--- config.mk ---
export PLATFORM = ihp-sg13g2
export DESIGN_NAME = game_state_fsm
export DESIGN_NICKNAME = d
export VERILOG_FILES = /design/src/rtl/game_state_fsm.sv
export SDC_FILE = /design/constraint.sdc
export NUM_CORES = 1
export LEC_CHECK = 0
export ABC_AREA = 1
export CORE_AREA = 24 24 87 90
export CTS_CLUSTER_DIAMETER = 60
export DETAILED_ROUTE_END_ITERATION = 6
export DIE_AREA = 0 0 111 114
export DONT_BUFFER_PORTS = 1
export PLACE_DENSITY = 0.56
export RECOVER_POWER = 50
export SLEW_MARGIN = 0
export SYNTH_ARGS = -nofsm -noshare
export SYNTH_HDL_FRONTEND = slang
export SYNTH_SLANG_ARGS = --single-unit
--- constraint.sdc ---
create_clock -name clock -period 1.11 [get_ports clock]
set_input_delay 0.0555 -clock clock [delete_from_list [all_inputs] [get_ports clock]]
set_output_delay 0.0555 -clock clock [all_outputs]
set_load 0.01 [all_outputs]
--- src/rtl/game_state_fsm.sv ---
// Round phase controller: turns start/pause button edges into round timer controls,
// detects end of round and generates the blinking low-time HUD warning.
module game_state_fsm #(
    parameter logic [7:0] LOW_TIME     = 8'd30,
    parameter logic [5:0] BLINK_FRAMES = 6'd15
) (
    input  logic       clock,
    input  logic       reset_n,
    input  logic       vsync,
    input  logic       start_btn,
    input  logic       pause_btn,
    input  logic [7:0] time_left,
    output logic       restart,
    output logic       timer_go,
    output logic [2:0] game_state,
    output logic       game_over_pulse,
    output logic       low_time_blink
);

    typedef enum logic [2:0] {
        S_IDLE      = 3'd0,
        S_RESTART   = 3'd1,
        S_PLAY      = 3'd2,
        S_PAUSED    = 3'd3,
        S_GAME_OVER = 3'd4
    } state_t;

    state_t     state_q, state_d;
    logic       start_q, pause_q, vsync_q;
    logic [1:0] vs_cnt_q, vs_cnt_d;
    logic [5:0] blink_cnt_q, blink_cnt_d;
    logic       blink_phase_q, blink_phase_d;
    logic       game_over_pulse_q, game_over_pulse_d;

    logic       start_rise, pause_rise, vs_fall, warn_active;

    // Button history resets high so a button held through reset cannot fire.
    always_ff @(posedge clock or negedge reset_n) begin
        if (!reset_n) begin
            state_q           <= S_IDLE;
            start_q           <= 1'b1;
            pause_q           <= 1'b1;
            vsync_q           <= 1'b0;
            vs_cnt_q          <= 2'd0;
            blink_cnt_q       <= 6'd0;
            blink_phase_q     <= 1'b1;
            game_over_pulse_q <= 1'b0;
        end else begin
            state_q           <= state_d;
            start_q           <= start_btn;
            pause_q           <= pause_btn;
            vsync_q           <= vsync;
            vs_cnt_q          <= vs_cnt_d;
            blink_cnt_q       <= blink_cnt_d;
            blink_phase_q     <= blink_phase_d;
            game_over_pulse_q <= game_over_pulse_d;
        end
    end

    always_comb begin
        start_rise  = start_btn & ~start_q;
        pause_rise  = pause_btn & ~pause_q;
        vs_fall     = vsync_q & ~vsync;
        warn_active = ((state_q == S_PLAY) || (state_q == S_PAUSED)) &&
                      (time_left != 8'd0) && (time_left <= LOW_TIME);

        state_d       = state_q;
        vs_cnt_d      = vs_cnt_q;
        blink_cnt_d   = blink_cnt_q;
        blink_phase_d = blink_phase_q;

        case (state_q)
            S_IDLE: begin
                if (start_rise) state_d = S_RESTART;
            end
            S_RESTART: begin
                // Leave on the second frame boundary so the timer sees restart for a full frame.
                if (vs_fall) begin
                    if (vs_cnt_q != 2'd3) vs_cnt_d = vs_cnt_q + 2'd1;
                    if (vs_cnt_q >= 2'd1) state_d = S_PLAY;
                end
            end
            S_PLAY: begin
                if (time_left == 8'd0)  state_d = S_GAME_OVER;
                else if (pause_rise)    state_d = S_PAUSED;
            end
            S_PAUSED: begin
                if (start_rise)         state_d = S_RESTART;
                else if (pause_rise)    state_d = S_PLAY;
            end
            S_GAME_OVER: begin
                if (start_rise) state_d = S_RESTART;
            end
            default: state_d = S_IDLE;
        endcase

        if ((state_d == S_RESTART) && (state_q != S_RESTART)) vs_cnt_d = 2'd0;

        // Blink timing only advances while playing; pausing freezes it mid-period.
        if (!warn_active) begin
            blink_cnt_d   = 6'd0;
            blink_phase_d = 1'b1;
        end else if ((state_q == S_PLAY) && vs_fall) begin
            if (blink_cnt_q == (BLINK_FRAMES - 6'd1)) begin
                blink_cnt_d   = 6'd0;
                blink_phase_d = ~blink_phase_q;
            end else begin
                blink_cnt_d   = blink_cnt_q + 6'd1;
            end
        end

        game_over_pulse_d = (state_d == S_GAME_OVER) && (state_q != S_GAME_OVER);
    end

    assign restart         = (state_q == S_IDLE) || (state_q == S_RESTART);
    assign timer_go        = (state_q == S_PLAY);
    assign game_state      = state_q;
    assign game_over_pulse = game_over_pulse_q;
    assign low_time_blink  = warn_active & blink_phase_q;

endmodule

---- Yosys cells after proc, flatten, opt, wreduce, memory -nomap -nowiden ----
Index checks and enable logic that the tools add are counted.
cells by class
  equality and inequality tests ........... 12
  $lt $le $gt $ge ......................... 2
  bitwise logic cells ..................... 8
  multiplexer cells ....................... 18
  reductions and logical operators ........ 16
  $add $sub $neg .......................... 2
operator list
  kind                   number
  $mux W3                7
  $mux W6                3
  $pmux W3 S4            1
  $le A8 B5 Y1 const B   1
  $logic_not A8 Y1       1
  $mux W2                4
  $reduce_bool A8 Y1     1
  $add A6 B1 Y6 const B  1
  $eq A3 B1 Y1 const B   2
  $eq A3 B2 Y1 const B   2
  $eq A3 B3 Y1 const B   2
  $eq A6 B4 Y1 const B   1
  $reduce_bool A2 Y1     3
  $logic_and A1 B1 Y1    5
  $and A1 B1 Y1          4
  $ne A2 B1 Y1 const B   2
  $not A1 Y1             4
  $logic_not A3 Y1       1
  $mux W1                3
  $ne A3 B1 Y1 const B   1
  $ne A3 B3 Y1 const B   1
  $reduce_and A3 Y1      1
  $add A2 B1 Y2 const B  1
  $ge A2 B1 Y1 const B   1
  4 further kinds        5
word-level totals
  input bits .............................. 13
  output and inout bits ................... 7
  register bits after elaboration ......... 16
  word-level logic and storage cells ...... 66

---- Depth between registers and ports, before layout ----
Gate-level depths: netlist of run 1.
  depth in word-level cells ............... 9
  mapped depth ............................ 7

---- Least setup slack after synthesis of run 1 ----
OpenSTA, ideal clock, no wires.
  kind .................................... reg2reg
  from .................................... reg state_q[1] (netlist: game_state[1])
  to ...................................... reg blink_cnt_q[5]
  path buffers ............................ 0
  setup time .............................. 123 ps
  data required time ...................... 987 ps
  path slack .............................. 178 ps
  arrival time ............................ 809 ps
  cell stages (with the launch flop) ...... 6
  path through ............................ dfrbpq_1 > nand3b_1 > nor2b_2 > nand3_1 > xnor2_1 > nor2_1
between the ends
  word-level cells in the longest chain between the ends .. 5
ends and longest elaborated chain
  what                                                             RTL line  source
  start, declared                                                  28        state_t state_q, state_d;
  start signal, assigned                                           49        state_q <= state_d;
  $eq A3 B2 Y1, on equally long branches                           64, 103
  $logic_or A1 B1 Y1                                               64        warn_active = ((state_q == S_PLAY) || (state_q == S_PAUSED)) &&
  $logic_and A1 B1 Y1                                              64
  $logic_and A1 B1 Y1                                              65        (time_left != 8'd0) && (time_left <= LOW_TIME);
  $ne A2 B1 Y1 (no source line) / $mux W6 (equally long branches)  n/a
  end signal, assigned                                             54        blink_cnt_q <= blink_cnt_d;
  end, declared                                                    31        logic [5:0] blink_cnt_q, blink_cnt_d;
Several ways; a longest one is shown, not always the timed one.
A chain may end at the register's enable or synchronous reset.

---- Worst setup path after layout of run 1 ----
  from .................................... reg state_q[1] (netlist: game_state[1])
  to ...................................... reg vs_cnt_q[1]
between the ends
  word-level cells in the longest chain between the ends .. 7
ends and longest elaborated chain
  what                                                       RTL line  source
  $eq A3 B3 Y1 (tied with other cells)                       72        case (state_q)
  $reduce_or A2 Y1 (no source line) (tied with other cells)  n/a
  $pmux W3 S4                                                72
  $eq A3 B1 Y1                                               97        if ((state_d == S_RESTART) && (state_q != S_RESTART)) vs_cnt_d = 2'd0;
  $logic_and A1 B1 Y1                                        97
  $reduce_bool A2 Y1 (no source line)                        n/a
  $reduce_and A3 Y1 (no source line)                         n/a
  end signal, assigned                                       53        vs_cnt_q <= vs_cnt_d;
  end, declared                                              30        logic [1:0] vs_cnt_q, vs_cnt_d;
Several ways; a longest one is shown, not always the timed one.

==> impl_metrics.env, run 1 <==
export IMPL_routed_wl_um=2748
export IMPL_rrSetupSlack_ps=140
export IMPL_synth_warning_count=1
export IMPL_die_h_um=114
export IMPL_rsz0062_at_grt="false"
export IMPL_nets=143
export IMPL_slew_headroom_pct=88.98
export IMPL_core_area_um2=3803
export IMPL_portBuffers=0
export IMPL_die_area_um2=12650
export IMPL_root_buffer="buf_2"
export IMPL_setup_tns_ps=0
export IMPL_hold_path_class="primary input to flop"
export IMPL_arrival_ps=1030
export IMPL_post_drt_wl_per_cell_um=21.47
export IMPL_dp_hpwl_um=2089
export IMPL_clock_path_buffers=2
export IMPL_drive_gt1_share_pct=7.813
export IMPL_area_growth_pct=11.53
export IMPL_netlist_area_um2=1559
export IMPL_antenna_left=0
export IMPL_fmax_mhz=1027
export IMPL_power_density_nw_per_um2=767.4
export IMPL_worst_ep_required_time_ps=1170
export IMPL_grt_first_pass_wirelength_um=4478
export IMPL_drv_slew=0
export IMPL_via_per_inst=5.758
export IMPL_via_count=737
export IMPL_antenna_cells=0
export IMPL_wl_metal3_um=1424
export IMPL_num_io_pins=20
export IMPL_crit_path_start="game_state[1]"
export IMPL_ys_flop_type="dfrbpq_1"
export IMPL_clk_pin_slew_worst_paths_ps=50
export IMPL_clock_skew_ps=12.14
export IMPL_fanout_violations=0
export IMPL_gp_congestion=0.5375
export IMPL_overflow=0
export IMPL_worst_slew_pin_slew_ps=276.2
export IMPL_setup_violations=0
export IMPL_htreeDepth=2
export IMPL_grt_usage_pct=3.369
export IMPL_wl_metal4_um=20
export IMPL_ir_drop_mv=11.24
export IMPL_netlist_instances=110
export IMPL_yosys_top_cells_area="dfrbpq_1 50%, nand2_1 12%, nand3_1 6.4%, nor2_1 6.1%, inv_1 4.9%"
export IMPL_synth_top_cell_area_share_pct=50.29
export IMPL_crit_type="flop to flop"
export IMPL_rr_endpoint="vs_cnt_q[1]"
export IMPL_reg2reg_from="game_state[1]"
export IMPL_finalCritPeriodShare_pct=87.68
export IMPL_yosys_register_bits=16
export IMPL_drv_cap=0
export IMPL_synth_nets=123
export IMPL_final_util_pct=45.71
export IMPL_avgSynthCellArea_um2=14.17
export IMPL_cts_sinks=16
export IMPL_clk_latency_ps=190
export IMPL_ys_seq_area_share_pct=50.29
export IMPL_hold_viol_final=0
export IMPL_initialDrtViolationCount=32
export IMPL_synth_area_leader_cell="dfrbpq_1"
export IMPL_drt_metal2_wl_um=1303
export IMPL_cts_tree="done"
export IMPL_die_w_um=111
export IMPL_crit_path_start_kind="flop"
export IMPL_grt_max_degree=17
export IMPL_p_leak_uw=0.1324
export IMPL_reg2regPathDepth=8
export IMPL_drc=0
export IMPL_grt_pass1_vias=807
export IMPL_start_util_pct=40.98
export IMPL_rows=16
export IMPL_cts_setup_buffers=0
export IMPL_endpoint="vs_cnt_q[1]"
export IMPL_cts_made_buffers=5
export IMPL_drt_pass1_iter_count=4
export IMPL_hold_ws_ps=70.50
export IMPL_antenna_found_initial=0
export IMPL_taps=0
export IMPL_cp_end_kind="flop"
export IMPL_status="finished clean"
export IMPL_synth_cell_types=17
export IMPL_crit_fanout=4
export IMPL_period_minus_slack_ps=973.3
export IMPL_holdPathStages=3
==> final cells by class <==
| class | instances | area, um2 |
|---|---|---|
| multi-input combinational | 79 | 694.9 |
| inverter | 15 | 83.46 |
| timing repair buffer | 13 | 130.6 |
| clock buffer | 5 | 45.36 |
| fill | 246 | 2065 |
| sequential | 16 | 783.8 |
==> worst max-delay path: stages (launching register included) <==
cell and delay [ps]:
dfrbpq_1 190, buf_1 120, nor2_1 90, nand2_1 80
inv_1 70, nand2_1 50, nor3_1 140, nor2_1 60
nor2_1 50
==> cell usage after synthesis (all sizes together) (2+ instances only) <==
cell    number
nand3       11
nand4        3
inv         15
nor3         5
nor2b        5
xnor2        4
a21oi        4
nand2b       3
nand2       26
o21ai        2
nor2        13
dfrbpq      16
==> power breakdown <==
group,total (uW),internal (uW),switching [uW]
Combinational,218,90.5,128
Clock,215,89.1,126
Sequential,901,864,37.1
==> per-layer routing <==
| metal | global-route usage (%) | part of all wire (%) | up-vias |
|---|---|---|---|
| Metal1 | - | - | 399 |
| Metal2 | 7.443 | 47 | 332 |
| Metal3 | 6.167 | 52 | 6 |
| Metal4 | 0 | 0.73 | 0 |
| Metal5 | 0 | 0 | - |
==> flip-flops by register name (all words and copies together), names as in the netlist <==
| signal | count |
|---|---|
| start_q | 1 |
| game_over_pulse | 1 |
| game_state | 3 |
| vs_cnt_q | 2 |
| blink_cnt_q | 6 |
| blink_phase_q | 1 |
| vsync_q | 1 |
| pause_q | 1 |
==> repair_timing <==
| item | in CTS | in global routing |
|---|---|---|
| gates resized for setup | 0 | 1 |
| setup endpoints to repair | 0 | 1 |
| hold endpoints to repair | 20 | 0 |
| hold buffers | 4 | 0 |
==> cells by family after synthesis <==
family	Yosys count	share of synthesized area (%)
buffers and inverters	15	5.355
XOR/XNOR	5	4.657
flip-flops	16	50.29
AND/OR/NAND/NOR	68	36.20
AO/OA/AOI/OAI	6	3.492
==> through the flow <==
stage	setup slack, ps	std cells	power (uW)	cell area, um2
4_1_cts	138.0	126	1341	1720
3_5_place_dp	154.2	117	1117	1609
6_report	136.7	128	1334	1738
2_1_floorplan	178.0	110	1053	1559
5_1_grt	22.67	128	1408	1738
3_3_place_gp	163.1	117	1112	1609
==> how the worst min path moves through the flow <==
stage                from       endpoint  slack, ps
finish              vsync  game_state[1]         70
global placement    vsync        vsync_q         90
CTS                 vsync    vs_cnt_q[0]         70
detailed placement  vsync        vsync_q         90
floorplan           vsync        vsync_q         90
global route        vsync    vs_cnt_q[0]         60
==> placed cells by master, fill, tap and decap left out <==
cell | synthesis | final
or2_2 | 1 | 1
inv_2 | 1 | 1
nand3_1 | 11 | 11
nor2b_2 | 2 | 2
xor2_1 | 1 | 1
nand4_1 | 3 | 3
o21ai_1 | 2 | 2
nor2b_1 | 3 | 3
nor3_1 | 5 | 5
dfrbpq_1 | 16 | 16
inv_1 | 14 | 14
nand3b_1 | 1 | 1
nor2_2 | 0 | 1
buf_1 | 0 | 9
dlygate4sd3_1 | 0 | 4
xnor2_1 | 4 | 4
buf_2 | 0 | 5
a21oi_1 | 4 | 4
nand2_1 | 26 | 26
nand2b_1 | 3 | 3
nor2_1 | 13 | 12
(Power assumes the default switching activity.)
==> run 2, diff against run 1 <==
- SETUP_SLACK_MARGIN: not set -> 0.4
==> run 2 against run 1 <==
Power is 6.6% higher. Critical path type unchanged. Largest power group unchanged. First-iteration DRC count is 16% lower. Fmax is 2.6% higher. Worst hold slack better by 31 ps. Die area stayed put. Non-clock buffer count is 6 higher. Cell count is 7.0% higher. Worst setup slack better by 25 ps. Wire length is 9.2% higher.
==> impl_metrics.env, run 2 (synthesized netlist as in run 1, its figures left out) <==
export IMPL_cts_tree="done"
export IMPL_initialDrtViolationCount=27
export IMPL_via_count=741
export IMPL_final_cells=137
export IMPL_drt_pass1_iter_count=4
export IMPL_stdcell_area_um2=1889
export IMPL_die_w_um=111
export IMPL_antenna_found_initial=0
export IMPL_grt_first_pass_wirelength_um=4464
export IMPL_arrival_ps=1020
export IMPL_drt_metal2_wl_um=1504
export IMPL_fmax_mhz=1054
export IMPL_start_util_pct=40.98
export IMPL_rows=16
export IMPL_grt_usage_pct=3.410
export IMPL_wl_metal3_um=1457
export IMPL_drv_slew=0
export IMPL_grt_max_degree=17
export IMPL_cp_slowest_cell="dfrbpq_1"
export IMPL_final_util_pct=49.67
export IMPL_finalCritPeriodShare_pct=85.45
export IMPL_htreeDepth=2
export IMPL_cts_sinks=16
export IMPL_die_h_um=114
export IMPL_hold_viol_final=0
export IMPL_area_growth_pct=21.19
export IMPL_antenna_left=0
export IMPL_rrSetupSlack_ps=160
export IMPL_clock_skew_ps=10.42
export IMPL_dpl_cell_count=114
export IMPL_clock_path_buffers=2
export IMPL_ir_drop_mv=6.870
export IMPL_critical_path_top_delay_family="simple AND/OR/NAND/NOR gates"
export IMPL_dp_hpwl_um=2102
export IMPL_status="finished clean"
export IMPL_crit_path_start_kind="flop"
export IMPL_power_density_nw_per_um2=752.9
export IMPL_setup_violations=0
export IMPL_num_io_pins=20
export IMPL_routed_wl_um=3002
export IMPL_overflow=0
export IMPL_gp_congestion=0.5416
export IMPL_slew_headroom_pct=90.08
export IMPL_wl_metal4_um=41
export IMPL_clk_latency_ps=190
export IMPL_final_cell_mix="24 x nand2_1, 14 x dfrbpq_1, 14 x buf_1"
export IMPL_period_minus_slack_ps=948.5
export IMPL_setup_tns_ps=0
export IMPL_place_area_um2=1597
export IMPL_drv_cap=0
export IMPL_core_area_um2=3803
export IMPL_fill_cells=235
export IMPL_via_per_inst=5.409
export IMPL_mostFrequentLayoutCell="nand2_1"
export IMPL_worst_ep_required_time_ps=1180
export IMPL_portBuffers=0
export IMPL_antenna_cells=0
export IMPL_crit_fanout=5
export IMPL_top_register="blink_cnt_q"
export IMPL_max_stage_delay_ps=250
export IMPL_hold_path_class="primary input to flop"
export IMPL_grt_pass1_vias=743
export IMPL_cp_end_kind="flop"
export IMPL_cp_num_buf_inv=1
export IMPL_crit_type="flop to flop"
export IMPL_cts_made_buffers=5
export IMPL_fanout_violations=0
export IMPL_taps=0
export IMPL_hold_ws_ps=101.9
export IMPL_die_area_um2=12650
export IMPL_drive_gt1_share_pct=20.44
export IMPL_worst_slew_pin_slew_ps=248.7
export IMPL_root_buffer="buf_2"
export IMPL_rsz0062_at_grt="true"
export IMPL_p_leak_uw=0.1264
export IMPL_path_cells="nand3b_1 > nor2b_2 > buf_2 > nand4_1 > nand2_1"
export IMPL_post_drt_wl_per_cell_um=21.91
export IMPL_largest_reg_flops=6
export IMPL_drc=0
export IMPL_nets=149
export IMPL_clk_pin_slew_worst_paths_ps=60
[run 2: repair_timing]
action / in CTS / in global routing
pin swaps: 4 / 6
hold endpoints to repair: 20 / 0
hold buffers: 4 / 0
setup buffers: 7 / 2
resized for setup: 13 / 11
setup endpoints to repair: 14 / 24
[run 2: final timing paths]
path / start / endpoint / cells past startpoint
worst max-delay path: game_state[0] / blink_phase_q / 5
worst min-delay path: start_btn / vs_cnt_q[1] / 3
worst max register to register: game_state[0] / blink_phase_q / 5
worst min register to register: pause_q / game_state[0] / 2
max in group asynchronous: reset_n / game_state[1] / 3
min in group asynchronous: reset_n / blink_phase_q / 1
[run 2: metal layers]
| layer | vias to the layer above | part of all wire, % | track usage, % |
|---|---|---|---|
| Metal1 | 412 | - | - |
| Metal2 | 323 | 50 | 8.214 |
| Metal3 | 6 | 49 | 5.740 |
| Metal4 | 0 | 1.4 | 0 |
| Metal5 | - | 0 | 0 |
[run 2: per-stage QoR]
step                setup WS (ps)  total power [uW]
finish                      161.5              1422
global route                84.84              1489
CTS                         196.1              1412
detailed placement          173.6              1116
global placement            173.8              1111
floorplan                   194.3              1062
[run 2: report_power, final]
group	total, uW	switching [uW]	internal (uW)
logic	249	135	114
clock network	254	135	119
registers	919	53.7	866
total	1420	323	1100
[run 2: cell type report]
| class | instances | area (um2) | area share (%) |
|---|---|---|---|
| clock buffers | 8 | 67.13 | 3.554 |
| inverters | 15 | 92.53 | 4.899 |
| flip-flops and latches | 16 | 787.5 | 41.69 |
| repair buffers | 19 | 196.0 | 10.37 |
| multi-input cells | 79 | 745.7 | 39.48 |
[run 2: worst min-delay path, cell delays in order]
cell,delay [ps]
nand2_1,60
a21oi_2,50
nor2_1,60
==> run 3, diff against run 2 <==
- BUFFER_PORTS_ARGS: not set -> -buffer_cell sg13g2_buf_2
- DONT_BUFFER_PORTS: 1 -> not set
- PLACE_DENSITY: 0.56 -> 0.62
- SETUP_SLACK_MARGIN: 0.4 -> 0.02
- SKIP_CTS_REPAIR_TIMING: not set -> 1
==> run 3 against run 2 <==
Global-route usage hardly changed. Clock-buffer cell count is 3 lower. Critical path depth is 2 higher. Sequential cell count stayed put. Register-to-register slack hardly changed. Power is 4.1% lower. Wire length is 7.6% lower. Clock skew is 4.4 ps lower. Fmax is 9.7% lower. Utilization is 0.095 points higher. Non-clock buffer count is 12 higher. Largest cell class unchanged.
==> impl_metrics.env, run 3 (synthesized netlist as in run 1, its figures left out) <==
export IMPL_fanout_violations=0
export IMPL_cts_made_buffers=5
export IMPL_crit_fanout=8
export IMPL_setup_violations=0
export IMPL_cp_num_buf_inv=2
export IMPL_fmax_mhz=952.0
export IMPL_hold_path_class="primary input to asynchronous set/reset pin"
export IMPL_fin_total_pwr_uw=1363
export IMPL_routed_wl_um=2774
export IMPL_grt_usage_pct=3.394
export IMPL_cp_end_kind="flop"
export IMPL_clock_path_buffers=2
export IMPL_p_leak_uw=0.1246
export IMPL_crit_path_start_kind="primary input"
export IMPL_cts_tree="done"
export IMPL_via_per_inst=5.171
export IMPL_drv_cap=0
export IMPL_final_cell_mix="26 x nand2_1, 21 x buf_2, 14 x inv_1, 14 x dfrbpq_1"
export IMPL_drt_metal2_wl_um=1435
export IMPL_grt_first_pass_wirelength_um=4442
export IMPL_path_cells="dlygate4sd3_1 > buf_1 > nor2b_2 > nor2b_2 > nand3_1 > xnor2_1 > nor2_1"
export IMPL_clk_pin_slew_worst_paths_ps=50
export IMPL_die_w_um=111
export IMPL_worst_slew_pin_slew_ps=231.2
export IMPL_pre_cts_ws_ps=140.0
export IMPL_drc=0
export IMPL_place_area_um2=1767
export IMPL_htreeDepth=2
export IMPL_core_area_um2=3803
export IMPL_rsz0062_at_grt="false"
export IMPL_num_io_pins=20
export IMPL_arrival_ps=1110
export IMPL_status="finished clean"
export IMPL_drv_slew=0
export IMPL_root_buffer="buf_2"
export IMPL_start_util_pct=40.98
export IMPL_via_count=755
export IMPL_period_minus_slack_ps=1050
export IMPL_drt_pass1_iter_count=4
export IMPL_worst_ep_required_time_ps=1170
export IMPL_die_area_um2=12650
export IMPL_setup_tns_ps=0
export IMPL_multiInputGateArea_um2=694.9
export IMPL_wl_metal3_um=1320
export IMPL_portBuffers=19
export IMPL_critical_path_depth=7
export IMPL_critical_path_top_delay_family="simple AND/OR/NAND/NOR gates"
export IMPL_top_register="blink_cnt_q"
export IMPL_grt_max_degree=9
export IMPL_crit_path_frequent_cell="nor2b_2"
export IMPL_grt_pass1_vias=758
export IMPL_setup_ws_ps=59.53
export IMPL_area_growth_pct=21.42
export IMPL_clk_latency_ps=190
export IMPL_post_drt_wl_per_cell_um=19.00
export IMPL_mostFrequentLayoutCell="nand2_1"
export IMPL_rows=16
export IMPL_fill_cells=243
export IMPL_reg2regPathDepth=5
export IMPL_gp_congestion=0.4905
export IMPL_antenna_found_initial=0
export IMPL_antenna_cells=0
export IMPL_dp_hpwl_um=2241
export IMPL_drive_gt1_share_pct=19.18
export IMPL_stdcell_area_um2=1892
export IMPL_antenna_left=0
export IMPL_taps=0
export IMPL_cp_slowest_cell="dlygate4sd3_1"
export IMPL_finalCritPeriodShare_pct=94.64
export IMPL_hold_viol_final=0
export IMPL_cts_sinks=16
export IMPL_power_density_nw_per_um2=720.4
export IMPL_die_h_um=114
export IMPL_largest_reg_flops=6
export IMPL_clock_skew_ps=5.974
export IMPL_max_stage_delay_ps=350
export IMPL_ir_drop_mv=6.855
export IMPL_wl_metal4_um=19
export IMPL_initialDrtViolationCount=59
export IMPL_crit_type="primary input to flop"
export IMPL_nets=161
export IMPL_ff_latch_area_um2=787.5
export IMPL_overflow=0
export IMPL_slew_headroom_pct=90.78
[run 3: layer usage]
layer	global-route usage, %	vias to the layer above	share of wire [%]
Metal3	5.627	4	48
Metal1	-	438	-
Metal5	0	-	0
Metal4	0	0	0.68
Metal2	8.292	313	52
[run 3: power by group]
group | switching [uW] | total [uW] | internal, uW
clock | 121 | 210 | 88.8
combinational | 137 | 253 | 115
sequential | 34.1 | 901 | 867
[run 3: cell type report]
cell class                 count  share of cell area (%)
multi-input combinational     79                   36.72
sequential                    16                   41.61
clock buffer                   5                   2.397
timing repair buffer          31                   14.86
inverter                      15                   4.410
[run 3: stage by stage]
stage                     hold slack [ps]  util (%)  std cells
final                               165.8     49.76        146
after global routing                157.0     49.76        146
after CTS                          -33.47     47.66        139
after detailed placement            162.5     46.47        134
after global placement              160.2     46.47        134
after floorplan                     87.73         -        110
[run 3: path summary, 6_finish.rpt]
path                         startpoint               to  slack, ps
setup / recovery                  vsync   blink_cnt_q[5]         60
hold / removal                  reset_n  game_over_pulse        170
setup reg to reg                vsync_q   blink_cnt_q[5]        150
hold reg to reg             vs_cnt_q[0]      vs_cnt_q[0]        300
max in group asynchronous       reset_n          vsync_q        700
min in group clock         time_left[7]  game_over_pulse        180
